File: config.mk
export PLATFORM = ihp-sg13g2
export DESIGN_NAME = dijkstra_node_fetcher
export DESIGN_NICKNAME = d
export VERILOG_FILES = /design/src/rtl/dijkstra_pkg.sv /design/src/rtl/node_id_scanner.sv /design/src/rtl/dijkstra_node_fetcher.sv
export SDC_FILE = /design/constraint.sdc
export NUM_CORES = 1
export LEC_CHECK = 0
export ABC_AREA = 1
export BUFFER_PORTS_ARGS = -buffer_cell sg13g2_buf_2
export CORE_UTILIZATION = 49
export CTS_CLUSTER_SIZE = 4
export DETAILED_ROUTE_END_ITERATION = 12
export PLACE_DENSITY = 0.88
export REMOVE_ABC_BUFFERS = 1
export SETUP_SLACK_MARGIN = 0.02
export SYNTH_ARGS = -nofsm -noshare
export SYNTH_HDL_FRONTEND = slang
export SYNTH_SLANG_ARGS = --single-unit
File: constraint.sdc
create_clock -name clk -period 2.45 [get_ports clk]
set_clock_uncertainty 0.15 [all_clocks]
set_input_delay 0.3675 -clock clk [delete_from_list [all_inputs] [get_ports clk]]
set_output_delay 0.3675 -clock clk [all_outputs]
set_load 0.01 [all_outputs]
File: src/rtl/dijkstra_pkg.sv
// dijkstra_pkg: shared widths, record-field helpers and fetcher states for the node fetcher
package dijkstra_pkg;
    localparam int FIELD_W_DEF = 16;
    localparam int NULL_ID_DEF = 0;
    localparam int MAX_REC_W = 1024;
    typedef enum logic [2:0] {IDLE, SCAN_P, EMIT_P, NEXT_C, SCAN_C, EMIT_C, FIN} state_t;
    function automatic int rec_width(input int max_children, input int field_w);
        return (5 + 2 * max_children) * field_w;
    endfunction
    function automatic logic [63:0] get_field(input logic [MAX_REC_W-1:0] rec, input int lsb, input int field_w);
        return 64'(rec >> lsb) & ((64'd1 << field_w) - 64'd1);
    endfunction
    // Fields are packed MSB first: x, y, node_id, parent, cost, then (child_id, distance) per slot
    function automatic logic [63:0] get_node_id(input logic [MAX_REC_W-1:0] rec, input int rec_w, input int field_w);
        return get_field(rec, rec_w - 3 * field_w, field_w);
    endfunction
    function automatic logic [63:0] get_child_id(input logic [MAX_REC_W-1:0] rec, input int slot, input int rec_w,
                                                 input int field_w);
        return get_field(rec, rec_w - (6 + 2 * slot) * field_w, field_w);
    endfunction
endpackage

File: src/rtl/node_id_scanner.sv
// node_id_scanner: pipelined id search over the node memory; DIRECT_INDEX_EN swaps the sweep for one direct read
module node_id_scanner
    import dijkstra_pkg::*;
#(
    parameter int FIELD_W = FIELD_W_DEF,
    parameter int ADDR_W = 7,
    parameter int DEPTH = 128,
    parameter int REC_W = rec_width(6, FIELD_W_DEF)
) (
    input  logic               clk,
    input  logic               reset,
    input  logic               start,
    input  logic               run,
    input  logic [FIELD_W-1:0] key,
    input  logic [REC_W-1:0]   mem_node,
    output logic [ADDR_W-1:0]  read_address,
    output logic               hit,
    output logic               miss
);
    logic [ADDR_W-1:0] addr;
    logic vld;
    logic eq;
    assign eq = run && vld && FIELD_W'(get_node_id(MAX_REC_W'(mem_node), REC_W, FIELD_W)) == key;
    assign read_address = addr;
`ifdef DIRECT_INDEX_EN
    always_ff @(posedge clk) begin
        if (reset) begin
            addr <= '0;
            vld <= 1'b0;
        end else if (start) begin
            addr <= key[ADDR_W-1:0];
            vld <= 1'b0;
        end else if (run) begin
            vld <= 1'b1;
        end
    end
    // Addresses beyond the populated range never count as a hit
    assign hit = eq && 32'(addr) < DEPTH;
    assign miss = run && vld && !hit;
`else
    logic [ADDR_W-1:0] last;
    always_ff @(posedge clk) begin
        if (reset) begin
            addr <= '0;
            last <= '0;
            vld <= 1'b0;
        end else if (start) begin
            addr <= '0;
            vld <= 1'b0;
        end else if (run) begin
            addr <= addr + 1'b1;
            last <= addr;
            vld <= 1'b1;
        end
    end
    assign hit = eq;
    assign miss = run && vld && !eq && last == ADDR_W'(DEPTH - 1);
`endif
endmodule

File: src/rtl/dijkstra_node_fetcher.sv
// dijkstra_node_fetcher: fetches a node record then each non-null child record and streams them out
// Define DIRECT_INDEX_EN to look records up by direct addressing instead of a linear scan.
module dijkstra_node_fetcher
    import dijkstra_pkg::*;
#(
    parameter int FIELD_W = FIELD_W_DEF,
    parameter int MAX_CHILDREN = 6,
    parameter int ADDR_W = 7,
    parameter int DEPTH = 128,
    parameter int NULL_ID = NULL_ID_DEF,
    localparam int REC_W = rec_width(MAX_CHILDREN, FIELD_W),
    localparam int CW = $clog2(MAX_CHILDREN)
) (
    input  logic               clk,
    input  logic               reset,
    input  logic               find_node,
    input  logic [FIELD_W-1:0] node_id,
    output logic               busy,
    output logic [ADDR_W-1:0]  read_address,
    input  logic [REC_W-1:0]   mem_node,
    output logic               out_valid,
    input  logic               out_ready,
    output logic [REC_W-1:0]   out_record,
    output logic               out_is_parent,
    output logic [CW-1:0]      out_child_idx,
    output logic               done,
    output logic               found,
    output logic               child_missing
);
    localparam int SW = $clog2(MAX_CHILDREN + 1);
    localparam logic [FIELD_W-1:0] NULL_V = FIELD_W'(NULL_ID);
    state_t state, state_n;
    logic [FIELD_W-1:0] node_q, key;
    logic [MAX_CHILDREN-1:0][FIELD_W-1:0] kids_q, kids_d;
    logic [SW-1:0] slot_q, nxt;
    logic [REC_W-1:0] rec_q;
    logic have, hit, miss, start, run, hs;
    assign hs = out_valid && out_ready;
    assign run = state == SCAN_P || state == SCAN_C;
    assign start = (state == IDLE && find_node) || (state == NEXT_C && have);
    // The key is presented one cycle early so the direct-index variant can load its address on start
    assign key = state == IDLE ? node_id : state == SCAN_P ? node_q : state == NEXT_C ? kids_q[nxt] : kids_q[slot_q];
    assign out_record = rec_q;
    node_id_scanner #(
        .FIELD_W(FIELD_W),
        .ADDR_W(ADDR_W),
        .DEPTH(DEPTH),
        .REC_W(REC_W)
    ) u_scan (
        .clk(clk),
        .reset(reset),
        .start(start),
        .run(run),
        .key(key),
        .mem_node(mem_node),
        .read_address(read_address),
        .hit(hit),
        .miss(miss)
    );
    always_comb begin
        kids_d = '0;
        for (int i = 0; i < MAX_CHILDREN; i++)
            kids_d[i] = FIELD_W'(get_child_id(MAX_REC_W'(mem_node), i, REC_W, FIELD_W));
    end
    // Lowest non-null slot at or after the current one; null slots are skipped
    always_comb begin
        nxt = '0;
        have = 1'b0;
        for (int i = MAX_CHILDREN - 1; i >= 0; i--)
            if (SW'(i) >= slot_q && kids_q[i] != NULL_V) begin
                nxt = SW'(i);
                have = 1'b1;
            end
    end
    always_ff @(posedge clk) begin
        if (reset) state <= IDLE;
        else state <= state_n;
    end
    always_comb begin
        state_n = state;
        busy = state != IDLE && state != FIN;
        out_valid = state == EMIT_P || state == EMIT_C;
        out_is_parent = state == EMIT_P;
        out_child_idx = state == EMIT_C ? CW'(slot_q) : '0;
        done = state == FIN;
        case (state)
            IDLE:    state_n = find_node ? SCAN_P : IDLE;
            SCAN_P:  state_n = hit ? EMIT_P : miss ? FIN : SCAN_P;
            EMIT_P:  state_n = hs ? NEXT_C : EMIT_P;
            NEXT_C:  state_n = have ? SCAN_C : FIN;
            SCAN_C:  state_n = hit ? EMIT_C : miss ? NEXT_C : SCAN_C;
            EMIT_C:  state_n = hs ? NEXT_C : EMIT_C;
            default: state_n = IDLE;
        endcase
    end
    always_ff @(posedge clk) begin
        if (reset) begin
            node_q <= '0;
            kids_q <= '0;
            slot_q <= '0;
            rec_q <= '0;
            found <= 1'b0;
            child_missing <= 1'b0;
        end else begin
            case (state)
                IDLE: if (find_node) begin
                    node_q <= node_id;
                    found <= 1'b0;
                    child_missing <= 1'b0;
                end
                SCAN_P: if (hit) begin
                    rec_q <= mem_node;
                    kids_q <= kids_d;
                    found <= 1'b1;
                end
                EMIT_P: if (hs) slot_q <= '0;
                NEXT_C: if (have) slot_q <= nxt;
                SCAN_C: if (hit) begin
                    rec_q <= mem_node;
                end else if (miss) begin
                    child_missing <= 1'b1;
                    slot_q <= slot_q + 1'b1;
                end
                EMIT_C: if (hs) slot_q <= slot_q + 1'b1;
                default: ;
            endcase
        end
    end
endmodule
File: ihp-sg13g2_excerpts/config.mk
# From ihp-sg13g2/config.mk (excerpt)
# The design's config.mk overrides what is set with ?=.
export DONT_USE_CELLS += \
sg13g2_lgcp_1 \
sg13g2_sighold \
sg13g2_slgcp_1 \
sg13g2_dfrbp_2
export IO_PLACER_V ?= Metal2
export IO_PLACER_H ?= Metal3
export CORE_MARGIN ?= 17.5
export PLACE_DENSITY ?= 0.65
export MIN_ROUTING_LAYER    ?= Metal2
export MAX_ROUTING_LAYER    ?= Metal5
File: ihp-sg13g2_excerpts/tech.lef
# From ihp-sg13g2/lef/sg13g2_tech.lef (excerpt)
LAYER Metal2
  TYPE ROUTING ;
  DIRECTION VERTICAL ;
  PITCH 0.48 ;
  WIDTH 0.20 ;
END Metal2
LAYER Metal3
  TYPE ROUTING ;
  DIRECTION HORIZONTAL ;
  PITCH 0.42 ;
  WIDTH 0.20 ;
END Metal3
LAYER Metal4
  TYPE ROUTING ;
  DIRECTION VERTICAL ;
  PITCH 0.48 ;
  WIDTH 0.20 ;
END Metal4
LAYER Metal5
  TYPE ROUTING ;
  DIRECTION HORIZONTAL ;
  PITCH 0.42 ;
  WIDTH 0.20 ;
END Metal5
# From ihp-sg13g2/lef/sg13g2_stdcell.lef (excerpt)
SITE CoreSite
  CLASS CORE ;
  SIZE 0.48 BY 3.78 ;
END CoreSite
File: ihp-sg13g2_excerpts/setRC.tcl
# From ihp-sg13g2/setRC.tcl (excerpt)
# kohm/um and pF/um, for estimates until the routed wires are extracted.
set_layer_rc -layer Metal2 -resistance 2.53519E-03 -capacitance 1.69121E-04
set_layer_rc -layer Metal3 -resistance 1.54329E-03 -capacitance 1.82832E-04
set_layer_rc -layer Metal4 -resistance 6.31424E-04 -capacitance 1.66454E-04
set_layer_rc -layer Metal5 -resistance 6.84051E-04 -capacitance 8.57431E-05
set_wire_rc -signal -resistance 2.07259E-03 -capacitance 1.73072E-04
set_wire_rc -clock -resistance 2.48603E-03 -capacitance 1.44812E-04
File: ihp-sg13g2_excerpts/cells.lib
/* Excerpt of the cell library that the flow read, with its values unchanged. Cells: for some kinds
   of gate, the type with the most instances after synthesis of the first run. It also covers part
   of the worst setup path after synthesis of the first run. Delay tables are given for some arcs of
   that path, cut to the rows and columns near its slews and loads. Where several tables fit an
   arc's edges, the slowest sets its delay; tables that set no delay on this path are left out. The
   other tables are samples, cut to their first index points. Other cells, attributes and tables are
   omitted. */
/* ihp-sg13g2/lib/sg13g2_stdcell_typ_1p20V_25C.lib */
library (sg13g2_stdcell_typ_1p20V_25C) {
  delay_model : table_lookup;
  capacitive_load_unit (1,pf);
  leakage_power_unit : "1pW";
  time_unit : "1ns";
  voltage_unit : "1V";
  input_threshold_pct_fall : 50;
  input_threshold_pct_rise : 50;
  nom_temperature : 25;
  nom_voltage : 1.2;
  output_threshold_pct_fall : 50;
  output_threshold_pct_rise : 50;
  slew_lower_threshold_pct_fall : 20;
  slew_lower_threshold_pct_rise : 20;
  slew_upper_threshold_pct_fall : 80;
  slew_upper_threshold_pct_rise : 80;
  operating_conditions (sg13g2_stdcell_typ_1p20V_25C) {
    process : 1;
    temperature : 25;
    voltage : 1.2;
  }
  power_lut_template (POWER_7x7ds1) {
    variable_1 : input_transition_time;
    variable_2 : total_output_net_capacitance;
  }
  lu_table_template (TIMING_DELAY_7x7ds1) {
    variable_1 : input_net_transition;
    variable_2 : total_output_net_capacitance;
  }
  power_lut_template (passive_POWER_7x1ds1) {
    variable_1 : input_transition_time;
  }
  cell (sg13g2_buf_8) {
    area : 23.5872;
    pin (X) {
      direction : "output";
      function : "A";
      timing () {
        related_pin : "A";
        timing_sense : positive_unate;
        timing_type : combinational;
        cell_fall (TIMING_DELAY_7x7ds1) {
          index_1 ("0.0186, 0.0966");
          index_2 ("0.001, 0.1872");
          values ( \
            "0.0630408, 0.128584", \
            "0.100198, 0.166951" \
          );
        }
      }
    }
    pin (A) {
      direction : "input";
      capacitance : 0.00856578;
    }
  }
  cell (sg13g2_dfrbpq_1) {
    area : 48.9888;
    cell_leakage_power : 510.516;
    pin (Q) {
      direction : "output";
      function : "IQ";
    }
    pin (CLK) {
      direction : "input";
      capacitance : 0.00276968;
      internal_power () {
        rise_power (passive_POWER_7x1ds1) {
          index_1 ("0.0186, 0.0966");
          values ( \
            "0.0110468, 0.0106605" \
          );
        }
      }
    }
    pin (D) {
      direction : "input";
      capacitance : 0.00141962;
    }
    pin (RESET_B) {
      direction : "input";
      capacitance : 0.00508666;
    }
    ff (IQ,IQN) {
      clear : "RESET_B'";
      clocked_on : "CLK";
      next_state : "D";
    }
  }
  cell (sg13g2_nor2_1) {
    area : 7.2576;
    cell_leakage_power : 82.9235;
    pin (Y) {
      direction : "output";
      function : "!(A+B)";
      timing () {
        related_pin : "B";
        timing_sense : negative_unate;
        timing_type : combinational;
        cell_rise (TIMING_DELAY_7x7ds1) {
          index_1 ("0.0186, 0.0966");
          index_2 ("0.001, 0.0234");
          values ( \
            "0.0354437, 0.167884", \
            "0.0583183, 0.203188" \
          );
        }
      }
    }
    pin (A) {
      direction : "input";
      capacitance : 0.00304068;
    }
    pin (B) {
      direction : "input";
      capacitance : 0.00291906;
    }
  }
  cell (sg13g2_o21ai_1) {
    area : 9.072;
    cell_leakage_power : 126.64;
    pin (Y) {
      direction : "output";
      function : "!((A1+A2)*B1)";
      timing () {
        related_pin : "A2";
        timing_sense : negative_unate;
        timing_type : combinational;
        cell_fall (TIMING_DELAY_7x7ds1) {
          index_1 ("0.0186, 0.0966, 0.174");
          index_2 ("0.001, 0.0234, 0.039");
          values ( \
            "0.0393224, 0.133673, 0.19786", \
            "0.0625656, 0.168741, 0.233757", \
            "0.0752713, 0.197652, 0.26575" \
          );
        }
      }
      internal_power () {
        related_pin : "B1";
        rise_power (POWER_7x7ds1) {
          index_1 ("0.0186, 0.0966");
          index_2 ("0.001, 0.0234");
          values ( \
            "0.00172614, 0.00224959", \
            "0.00156982, 0.00200902" \
          );
        }
      }
    }
    pin (A1) {
      direction : "input";
      capacitance : 0.00337155;
    }
    pin (A2) {
      direction : "input";
      capacitance : 0.0033406;
    }
    pin (B1) {
      direction : "input";
      capacitance : 0.00320963;
    }
  }
  cell (sg13g2_xnor2_1) {
    area : 14.5152;
    pin (Y) {
      direction : "output";
      function : "!(A^B)";
      timing () {
        related_pin : "B";
        timing_sense : positive_unate;
        timing_type : combinational;
        when : "A";
        cell_fall (TIMING_DELAY_7x7ds1) {
          index_1 ("0.0186, 0.0966");
          index_2 ("0.001, 0.0234");
          values ( \
            "0.0719399, 0.16319", \
            "0.103958, 0.197621" \
          );
        }
      }
    }
    pin (A) {
      direction : "input";
      capacitance : 0.00562179;
    }
    pin (B) {
      direction : "input";
      capacitance : 0.00508831;
    }
  }
}
# Cells and area after synthesis of the first run, for the excerpt's cell types
[synth_cells_by_type]
columns = ["cell_type", "n", "total_area_um2"]
rows = [
  ["dfrbpq_1", 407, 19938.4],
  ["nor2_1", 336, 2438.6],
  ["o21ai_1", 323, 2930.3],
  ["buf_8", 38, 896.3],
  ["xnor2_1", 7, 101.6],
  ["other types (24)", 1291, 11306.1],
  ["all cells", 2402, 37611.3],
]

# Slew, load and delay along the worst setup path after synthesis of the first run
# OpenSTA, ideal clock, no wires.
[synth_path_start]
path_type = "reg-to-reg"
launch_clk_at_ns = 0.0000
[synth_path_arcs]
columns = ["cell_type", "pins", "edge_in_out", "input_transition_ns", "fanout", "load_pF", "arc_delay_ns"]
rows = [
  ["dfrbpq_1", "CLK->Q", "rise->rise", 0.0000, 1, 0.0087, 0.1698],
  ["buf_8", "A->X", "rise->rise", 0.0467, 10, 0.0377, 0.0840],
  ["nor2_2", "A->Y", "rise->fall", 0.0333, 1, 0.0084, 0.0384],
  ["buf_8", "A->X", "fall->fall", 0.0268, 8, 0.0249, 0.0754],
  ["inv_2", "A->Y", "fall->rise", 0.0252, 2, 0.0060, 0.0267],
  ["nand2_1", "A->Y", "rise->fall", 0.0211, 1, 0.0055, 0.0498],
  ["nand2_2", "B->Y", "fall->rise", 0.0457, 2, 0.0091, 0.0458],
  ["nand2_2", "B->Y", "rise->fall", 0.0367, 1, 0.0055, 0.0492],
  ["nand2_2", "A->Y", "fall->rise", 0.0424, 1, 0.0057, 0.0336],
  ["nand2_2", "A->Y", "rise->fall", 0.0309, 2, 0.0085, 0.0482],
  ["nand2_2", "A->Y", "fall->rise", 0.0398, 1, 0.0057, 0.0329],
  ["nand2_2", "A->Y", "rise->fall", 0.0299, 1, 0.0084, 0.0476],
  ["[... 9 more ...]", "n/a", "n/a", "n/a", "n/a", "n/a", "n/a"],
  ["xnor2_1", "B->Y", "fall->fall", 0.0352, 3, 0.0117, 0.1228],
  ["nor2_1", "B->Y", "fall->rise", 0.0886, 1, 0.0060, 0.0877],
  ["nand2_2", "B->Y", "rise->fall", 0.0792, 1, 0.0055, 0.0628],
  ["nor2_2", "B->Y", "fall->rise", 0.0350, 1, 0.0029, 0.0415],
  ["nand3_1", "A->Y", "rise->fall", 0.0372, 1, 0.0084, 0.0961],
  ["buf_8", "A->X", "fall->fall", 0.0951, 4, 0.0180, 0.1056],
  ["nor2_2", "B->Y", "fall->rise", 0.0250, 1, 0.0087, 0.0566],
  ["buf_8", "A->X", "rise->rise", 0.0564, 7, 0.0696, 0.1012],
  ["buf_16", "A->X", "rise->rise", 0.0488, 10, 0.0767, 0.0856],
  ["buf_16", "A->X", "rise->rise", 0.0341, 10, 0.0353, 0.0702],
  ["o21ai_1", "A2->Y", "rise->fall", 0.0234, 1, 0.0055, 0.0599],
  ["a21oi_2", "B1->Y", "fall->rise", 0.0560, 1, 0.0014, 0.0538],
]
[synth_path_end]
arrival_ns = 2.1503
required_time_ns = 2.1768
path_slack_ns = 0.0265

==> reports/qor.tcl, run 1 <==
set qor(power_frac_seq) 0.436
set qor(yosys_register_bits) 407
set qor(netlist_top_cells_area) {sg13g2_dfrbpq_1, sg13g2_o21ai_1, sg13g2_a21oi_1, sg13g2_nor2_1, sg13g2_nand2_1}
set qor(power.density_nw_per_um2) 348
set qor(netSwitchingPower_uw) 3730
set qor(per_cell_via_count_in_the_routed_design) 6.76
set qor(final_cell_count_no_fill) 4096
set qor(placed_wire_length_estimate_after_detailed_placement_um) 88100
set qor(initial_standard_cell_utilization_of_the_core) 0.500
set qor(drt_pass1_iterations) 6
set qor(power.static_leakage_uw) 1.67
set qor(number_of_antenna_violations_at_the_first_check_in_global_routing) 0
set qor(clock_path_buffers) 3
set qor(overall_die_area_um2) 97400
set qor(classification_of_the_worst_slack_hold_path) {primary input to register}
set qor(floorplan.die.width_um) 312
set qor(worst-r2r-setup-slack_ns) -0.59
set qor(fin_crit_sh) 1.24
set qor(cell_variety_after_synth) 29
set qor(place.gp.congestion) 0.612
set qor(yosysWarnings) 1
set qor(grt_setup_unrepaired) {yes}
set qor(comb_power_share) 0.047
set qor(post-route-min-period_ns) 3.04
set qor(insertedDiodeCount) 0
set qor(synth_most_common_cell) {sg13g2_dfrbpq_1}
set qor(io_buffers) 579
set qor(avgSynthCellArea_um2) 15.7
set qor(clock_tree_from_tritoncts) {built}
set qor(drt-total-wl_um) 164000
set qor(achievable-frequency_mhz) 329
set qor(wl_metal2_um) 68000
set qor(clock-root-buffer) {sg13g2_buf_8}
set qor(postSynthCellCount) 2402
set qor(worstSkewPairLatency_ns) 0.44
set qor(numCtsBuffers) 119
set qor(timing.setup.critical_path_class) {register to register}
set qor(hold_viol_final) 0
set qor(timing.hold.worst_path_depth) 3
set qor(maximum_number_of_pins_on_one_net_before_global_route_repair) 17
set qor(critPathCaptureType) {register}
set qor(n_tap_cell) 0
set qor(run_status) {finished, violations left}
set qor(violations) {fanout limit, setup timing}
set qor(post_drt_wl_per_cell_um) 40.0
set qor(clkSinkCount) 407
set qor(r2r-start) {kids_q[35]}
set qor(grt_overflow_total) 0
set qor(final_worst_slack_ns) -0.591
set qor(worstSetupStartpoint) {kids_q[35]}
set qor(crit_path_capture) {out_record[128]}
set qor(synthesis.area_um2) 37600
set qor(timing.critical_path.fanout_max) 6
set qor(first_global_vias) 24287
set qor(r2r.worst_path.cells) 26
set qor(layout.nets) 4379
set qor(maxSlewViolCount) 0
set qor(drive_gt1_frac) 0.300
set qor(critPathLaunchType) {register}
set qor(vias) 27671
set qor(worst_ir_drop_vdd_uv) 10100
set qor(finalSetupViolations) 376
set qor(row_count) 72
set qor(grt_first_pass_wirelength_um) 210000
set qor(layout.filler_cells) 2392
set qor(power_report.internal_total_uw) 17000
set qor(max_cap_violations) 0
set qor(syn2layout_area_growth_pct) 58.7
set qor(global_route.usage.total) 0.193
set qor(timing.critical_path.required_ns) 2.60
set qor(worst_ep_arrival_time_ns) 3.19
set qor(post-route-cell-area_um2) 59700
set qor(placement.cell_area_um2) 47600
set qor(floorplan.core_area_um2) 75200
set qor(r2r_end) {out_record[128]}
set qor(metal3_wirelength_um) 64000
set qor(top_level_ports) 580
set qor(max_fanout_violation_count) 1
set qor(cts.htree.levels) 4
set qor(slew_headroom) 0.874
set qor(floorplan.die.height_um) 312
set qor(clk_transition_reported_paths_ns) 0.03
set qor(synth_top_area_share) 0.530
set qor(worst_slew_pin_slew_ns) 0.317
set qor(yosys-top-cells-count) {sg13g2_dfrbpq_1, sg13g2_nor2_1, sg13g2_o21ai_1}
set qor(yosysTopAreaCell) {sg13g2_dfrbpq_1}
set qor(detail-route-antenna-nets) 0
set qor(numPlacedInstances) 3694
set qor(synth_seq_area_share) 0.530
set qor(metal4WireLength_um) 28900
set qor(drt_iter0_markers) 3751
set qor(drc_errors) 0
set qor(synth-main-ff-cell) {sg13g2_dfrbpq_1}
set qor(power.switching_fraction) 0.180
set qor(clkPwrFrac) 0.517
-- state kept, by name (all words and copies together), names as in the netlist --
signal,cells
found,1
slot_q,3
kids_q,96
child_missing,1
out_record,272
state,3
u_scan.last,7
u_scan.read_address,7
node_q,16
u_scan.vld,1
-- what timing repair did --
action,CTS,global route
endpoints found under the setup margin,376,376
pin swaps,43,67
hold endpoints to repair,171,64
hold buffers,158,59
setup buffers,21,37
gates resized for setup,204,187
-- placed cells by master, fill, tap and decap left out, drive strengths merged --
cell / synthesis / routed
buf: 178 / 1248
tiehi: 1 / 407
dfrbpq: 407 / 407
nor2: 348 / 348
a21oi: 333 / 333
o21ai: 323 / 323
inv: 262 / 263
nand2: 252 / 252
dlygate4sd3: 0 / 217
nor3: 110 / 110
nand3: 81 / 81
a22oi: 33 / 33
nand2b: 22 / 22
nor2b: 19 / 19
a221oi: 18 / 18
xnor2: 7 / 7
nand4: 5 / 5
nor4: 1 / 1
a21o: 1 / 1
and2: 1 / 1
-- cells by family after synthesis --
logic type	Yosys count	synth area share
AO/OA/AOI/OAI	708	0.180
XOR/XNOR	7	0.00270
buffers and inverters	440	0.108
flip-flops	407	0.530
other	1	0.000193
AND/OR/NAND/NOR	839	0.180
-- stage by stage --
step                hold WS [ns]  setup WS [ns]  utilization  total power (uW)  setup TNS (ns)
floorplan                  0.118         -12.77            -              9440        -3256.28
global placement           0.124         -0.297        0.632              9670          -86.43
detailed placement         0.127         -0.519        0.633              9680         -116.68
CTS                    0.0000259         -0.331        0.763             20300          -83.92
global route             -0.0474         -0.777        0.793             21000         -228.52
finish                    0.0370         -0.591        0.793             20800         -161.65
-- how the worst min path moves through the flow --
| stage | slack, ns | end | start |
|---|---|---|---|
| after CTS | 0.00003 | out_record[73] | mem_node[73] |
| final | 0.04 | out_record[209] | mem_node[209] |
| after floorplan | 0.12 | u_scan.last[5] | u_scan.last[5] |
| after global placement | 0.12 | out_record[39] | out_record[39] |
| after global routing | -0.05 | out_record[110] | mem_node[110] |
| after detailed placement | 0.13 | out_record[45] | out_record[45] |
-- per-layer routing --
metal / GRT usage / share of wire / up-vias
Metal2: 0.464 / 0.41 / 12745
Metal5: 0.00326 / 0.019 / -
Metal4: 0.0464 / 0.18 / 334
Metal1: - / - / 11229
Metal3: 0.280 / 0.39 / 3363
-- power by group through the flow --
stage / combinational [uW] / sequential [uW] / clock, uW
finish: 972 / 9050 / 10700
global route: 1010 / 9050 / 10900
CTS: 758 / 9060 / 10500
detailed placement: 561 / 9120 / 0
global placement: 547 / 9120 / 0
floorplan: 324 / 9120 / 0
-- worst max-delay path: stages, from the launching register on --
cell and delay, ns:
sg13g2_dfrbpq_2 0.20, sg13g2_nor2_2 0.07, sg13g2_nand2_2 0.07, sg13g2_nor2_1 0.10
sg13g2_nand2_2 0.08, sg13g2_nand2_2 0.06, sg13g2_nand2_2 0.08, sg13g2_buf_1 0.09
sg13g2_nor3_2 0.12, sg13g2_nand2_2 0.10, sg13g2_buf_2 0.10, sg13g2_inv_4 0.04
sg13g2_buf_8 0.08, sg13g2_nand3_1 0.11, sg13g2_nand2_2 0.06, sg13g2_nand2_2 0.06
sg13g2_nand2_2 0.04, sg13g2_xnor2_1 0.15, sg13g2_nand3_1 0.15, sg13g2_nor2_2 0.08
sg13g2_nand3_1 0.11, sg13g2_buf_4 0.14, sg13g2_buf_16 0.09, sg13g2_buf_1 0.12
sg13g2_buf_4 0.13, sg13g2_o21ai_1 0.21, sg13g2_a21oi_2 0.14
-- final cells by class --
cell class / count / area (um2) / area share
Clock buffer: 129 / 5830 / 0.0976
Clock inverter: 1 / 5.44 / 0.0000912
Sequential cell: 407 / 20000 / 0.334
Tie cell: 407 / 2950 / 0.0495
Multi-Input combinational cell: 1554 / 14600 / 0.245
Inverter: 262 / 1460 / 0.0245
Timing Repair Buffer: 1336 / 14900 / 0.249
Note: power is estimated with default switching activity, not from simulation.
==> inputs of run 2 (changes only) <==
- REMOVE_ABC_BUFFERS: 1 -> unset
==> reports/qor.tcl, run 2 (synthesis gave the netlist of run 1 again) <==
set qor(drt-total-wl_um) 148000 ;# -9.6%
set qor(maxSlewViolCount) 0 ;# unchanged
set qor(io_buffers) 579 ;# unchanged
set qor(layout.filler_cells) 2489 ;# +4.1%
set qor(floorplan.die.width_um) 312 ;# unchanged
set qor(achievable-frequency_mhz) 335 ;# +2.0%
set qor(r2r_end) {kids_q[52]}
set qor(max_fanout_violation_count) 1 ;# unchanged
set qor(violations) {fanout limit, setup timing}
set qor(classification_of_the_worst_slack_hold_path) {primary input to register}
set qor(clkSinkCount) 407 ;# unchanged
set qor(worst_slew_pin_slew_ns) 0.252 ;# -0.0651 ns
set qor(crit_path_capture) {kids_q[52]}
set qor(initial_standard_cell_utilization_of_the_core) 0.500 ;# unchanged
set qor(row_count) 72 ;# unchanged
set qor(syn2layout_area_growth_pct) 60.4
set qor(timing.hold.worst_path_depth) 3 ;# unchanged
set qor(top_level_ports) 580 ;# unchanged
set qor(hold-worst-slack_ns) 0.0346 ;# -0.00249 ns
set qor(place.gp.congestion) 0.586 ;# -4.3%
set qor(clk_transition_reported_paths_ns) 0.02 ;# about the same
set qor(post_drt_wl_per_cell_um) 36.3 ;# -9.3%
set qor(grt_overflow_total) 0 ;# unchanged
set qor(placed_wire_length_estimate_after_detailed_placement_um) 87000 ;# -1.2%
set qor(timing.setup.critical_path_class) {register to register}
set qor(floorplan.die.height_um) 312 ;# unchanged
set qor(hold_viol_final) 0 ;# unchanged
set qor(slew_headroom) 0.899 ;# +0.0260
set qor(mostFrequentLayoutCells) {sg13g2_buf_2, sg13g2_tiehi, sg13g2_dfrbpq_1, sg13g2_buf_1, sg13g2_o21ai_1}
set qor(critPathLaunchType) {register}
set qor(largest_register_ffs) 272 ;# unchanged
set qor(final_worst_slack_ns) -0.532 ;# +0.0593 ns
set qor(critPathMostFrequentCell) {sg13g2_nand2_2}
set qor(timing.critical_path.required_ns) 2.58 ;# -0.02 ns
set qor(power.switching_fraction) 0.173 ;# -0.00629
set qor(number_of_antenna_violations_at_the_first_check_in_global_routing) 1 ;# +1
set qor(worst_path_largest_cell_delay_ns) 0.18 ;# -0.03 ns
set qor(finalSetupViolations) 376 ;# unchanged
set qor(netSwitchingPower_uw) 3570 ;# -4.2%
set qor(detail-route-antenna-nets) 0 ;# unchanged
set qor(layout.nets) 4366 ;# -0.30%
set qor(max_cap_violations) 0 ;# unchanged
set qor(floorplan.core_area_um2) 75200 ;# unchanged
set qor(critical_path_cell_count) 28 ;# +7.7%
set qor(grt_first_pass_wirelength_um) 195000 ;# -7.1%
set qor(n_tap_cell) 0 ;# unchanged
set qor(wl_metal2_um) 70400 ;# +3.5%
set qor(worst-r2r-setup-slack_ns) -0.53 ;# +0.06 ns
set qor(multiInputGateArea_um2) 14900 ;# +2.0%
set qor(ff_latch_area_um2) 20000 ;# unchanged
set qor(maximum_number_of_pins_on_one_net_before_global_route_repair) 17 ;# unchanged
set qor(overall_die_area_um2) 97400 ;# unchanged
set qor(cts.htree.levels) 4 ;# unchanged
set qor(metal4WireLength_um) 24800 ;# -14%
set qor(worstSetupStartpoint) {kids_q[60]}
set qor(final_common_cell) {sg13g2_buf_2}
set qor(power_frac_seq) 0.439 ;# +0.003
set qor(run_status) {finished, violations left}
set qor(clock_path_buffers) 3 ;# unchanged
set qor(drive_gt1_frac) 0.315 ;# +0.0154
set qor(comb_power_share) 0.045 ;# -0.002
set qor(clkPwrFrac) 0.516 ;# about the same
set qor(drc_errors) 0 ;# unchanged
set qor(worstSkewPairLatency_ns) 0.43 ;# about the same
set qor(drt_iter0_markers) 2941 ;# -22%
set qor(crit_buf_inv) 8 ;# unchanged
set qor(post-route-min-period_ns) 2.98 ;# -0.0593 ns
set qor(per_cell_via_count_in_the_routed_design) 6.33 ;# -6.2%
set qor(vias) 25877 ;# -6.5%
set qor(power.density_nw_per_um2) 342 ;# -1.8%
set qor(power.static_leakage_uw) 1.61 ;# -3.4%
set qor(drt_pass1_iterations) 5 ;# -1
set qor(clock_tree_from_tritoncts) {built}
set qor(clock-root-buffer) {sg13g2_buf_8}
set qor(timing.critical_path.fanout_max) 8 ;# +2
set qor(critPathCaptureType) {register}
set qor(utilization) 0.802 ;# +0.00822
set qor(metal3_wirelength_um) 52600 ;# -18%
set qor(fin_crit_sh) 1.22 ;# -0.0242
set qor(grt_setup_unrepaired) {yes}
set qor(power_report.internal_total_uw) 17000 ;# about the same
set qor(first_global_vias) 23722 ;# -2.3%
set qor(worst_ep_arrival_time_ns) 3.12 ;# -0.07 ns
set qor(numCtsBuffers) 119 ;# unchanged
set qor(r2r.worst_path.cells) 28 ;# +7.7%
set qor(worst_ir_drop_vdd_uv) 8710 ;# -14%
set qor(global_route.usage.total) 0.178 ;# -0.0144
set qor(cpMaxStageDelayCell) {sg13g2_dfrbpq_1}
set qor(worst_path_dominant_cell_family) {simple AND/OR/NAND/NOR gates}
set qor(r2r-start) {kids_q[60]}
-- run 2: area by class of cell --
cell class	count	area share
tie	407	0.0490
timing repair buffer	1323	0.251
antenna	2	0.000180
inverter	262	0.0246
clock inverter	1	0.0000902
clock buffer	129	0.0966
multi-input combinational	1554	0.247
sequential	407	0.331
-- run 2: stage by stage --
step                      instances  setup WS (ns)  setup TNS [ns]  power (uW)  area [um2]
after detailed placement       3693         -0.598         -124.41        9680       47800
final                          4085         -0.532         -151.14       20600       60300
after global placement         3688         -0.326         -101.71        9670       47800
after floorplan                2808         0.0265               0        9390       40600
after CTS                      4022         -0.262          -61.92       20200       58000
after global routing           4084         -0.685         -207.96       20900       60300
-- run 2: worst min-delay path by stage --
stage | startpoint | slack (ns) | to
6_report | mem_node[120] | 0.03 | kids_q[40]
5_1_grt | mem_node[267] | -0.008 | out_record[267]
4_1_cts | mem_node[187] | 0.00003 | kids_q[11]
3_5_place_dp | out_record[141] | 0.13 | out_record[141]
3_3_place_gp | out_record[269] | 0.12 | out_record[269]
2_1_floorplan | u_scan.last[5] | 0.12 | u_scan.last[5]
-- run 2: what timing repair did --
action,in CTS,in global routing
endpoints found under the setup margin,376,376
pin swaps,63,112
hold endpoints to repair,192,55
resized for setup,215,236
hold buffers,180,37
setup buffers,20,27
-- run 2: worst register-to-register path, delay by kind of cell (launching register included) --
| family | cells | stage delay, ns |
|---|---|---|
| simple gates | 17 | 1.43 |
| buf+inv | 8 | 0.78 |
| compound gates | 2 | 0.20 |
| flops | 1 | 0.18 |
| xor+xnor | 1 | 0.10 |
-- run 2: routing by layer --
layer | part of all wire | track usage | vias to the layer above
Metal1 | - | - | 11223
Metal5 | 0.0039 | 0.000246 | -
Metal3 | 0.35 | 0.232 | 2503
Metal2 | 0.47 | 0.461 | 12066
Metal4 | 0.17 | 0.0496 | 85
-- run 2: power by group through the flow --
stage               clock [uW]  sequential, uW  combinational, uW
CTS                      10400            9060                775
finish                   10600            9050                919
detailed placement           0            9120                558
floorplan                    0            9120                276
global placement             0            9120                550
global route             10900            9050                974
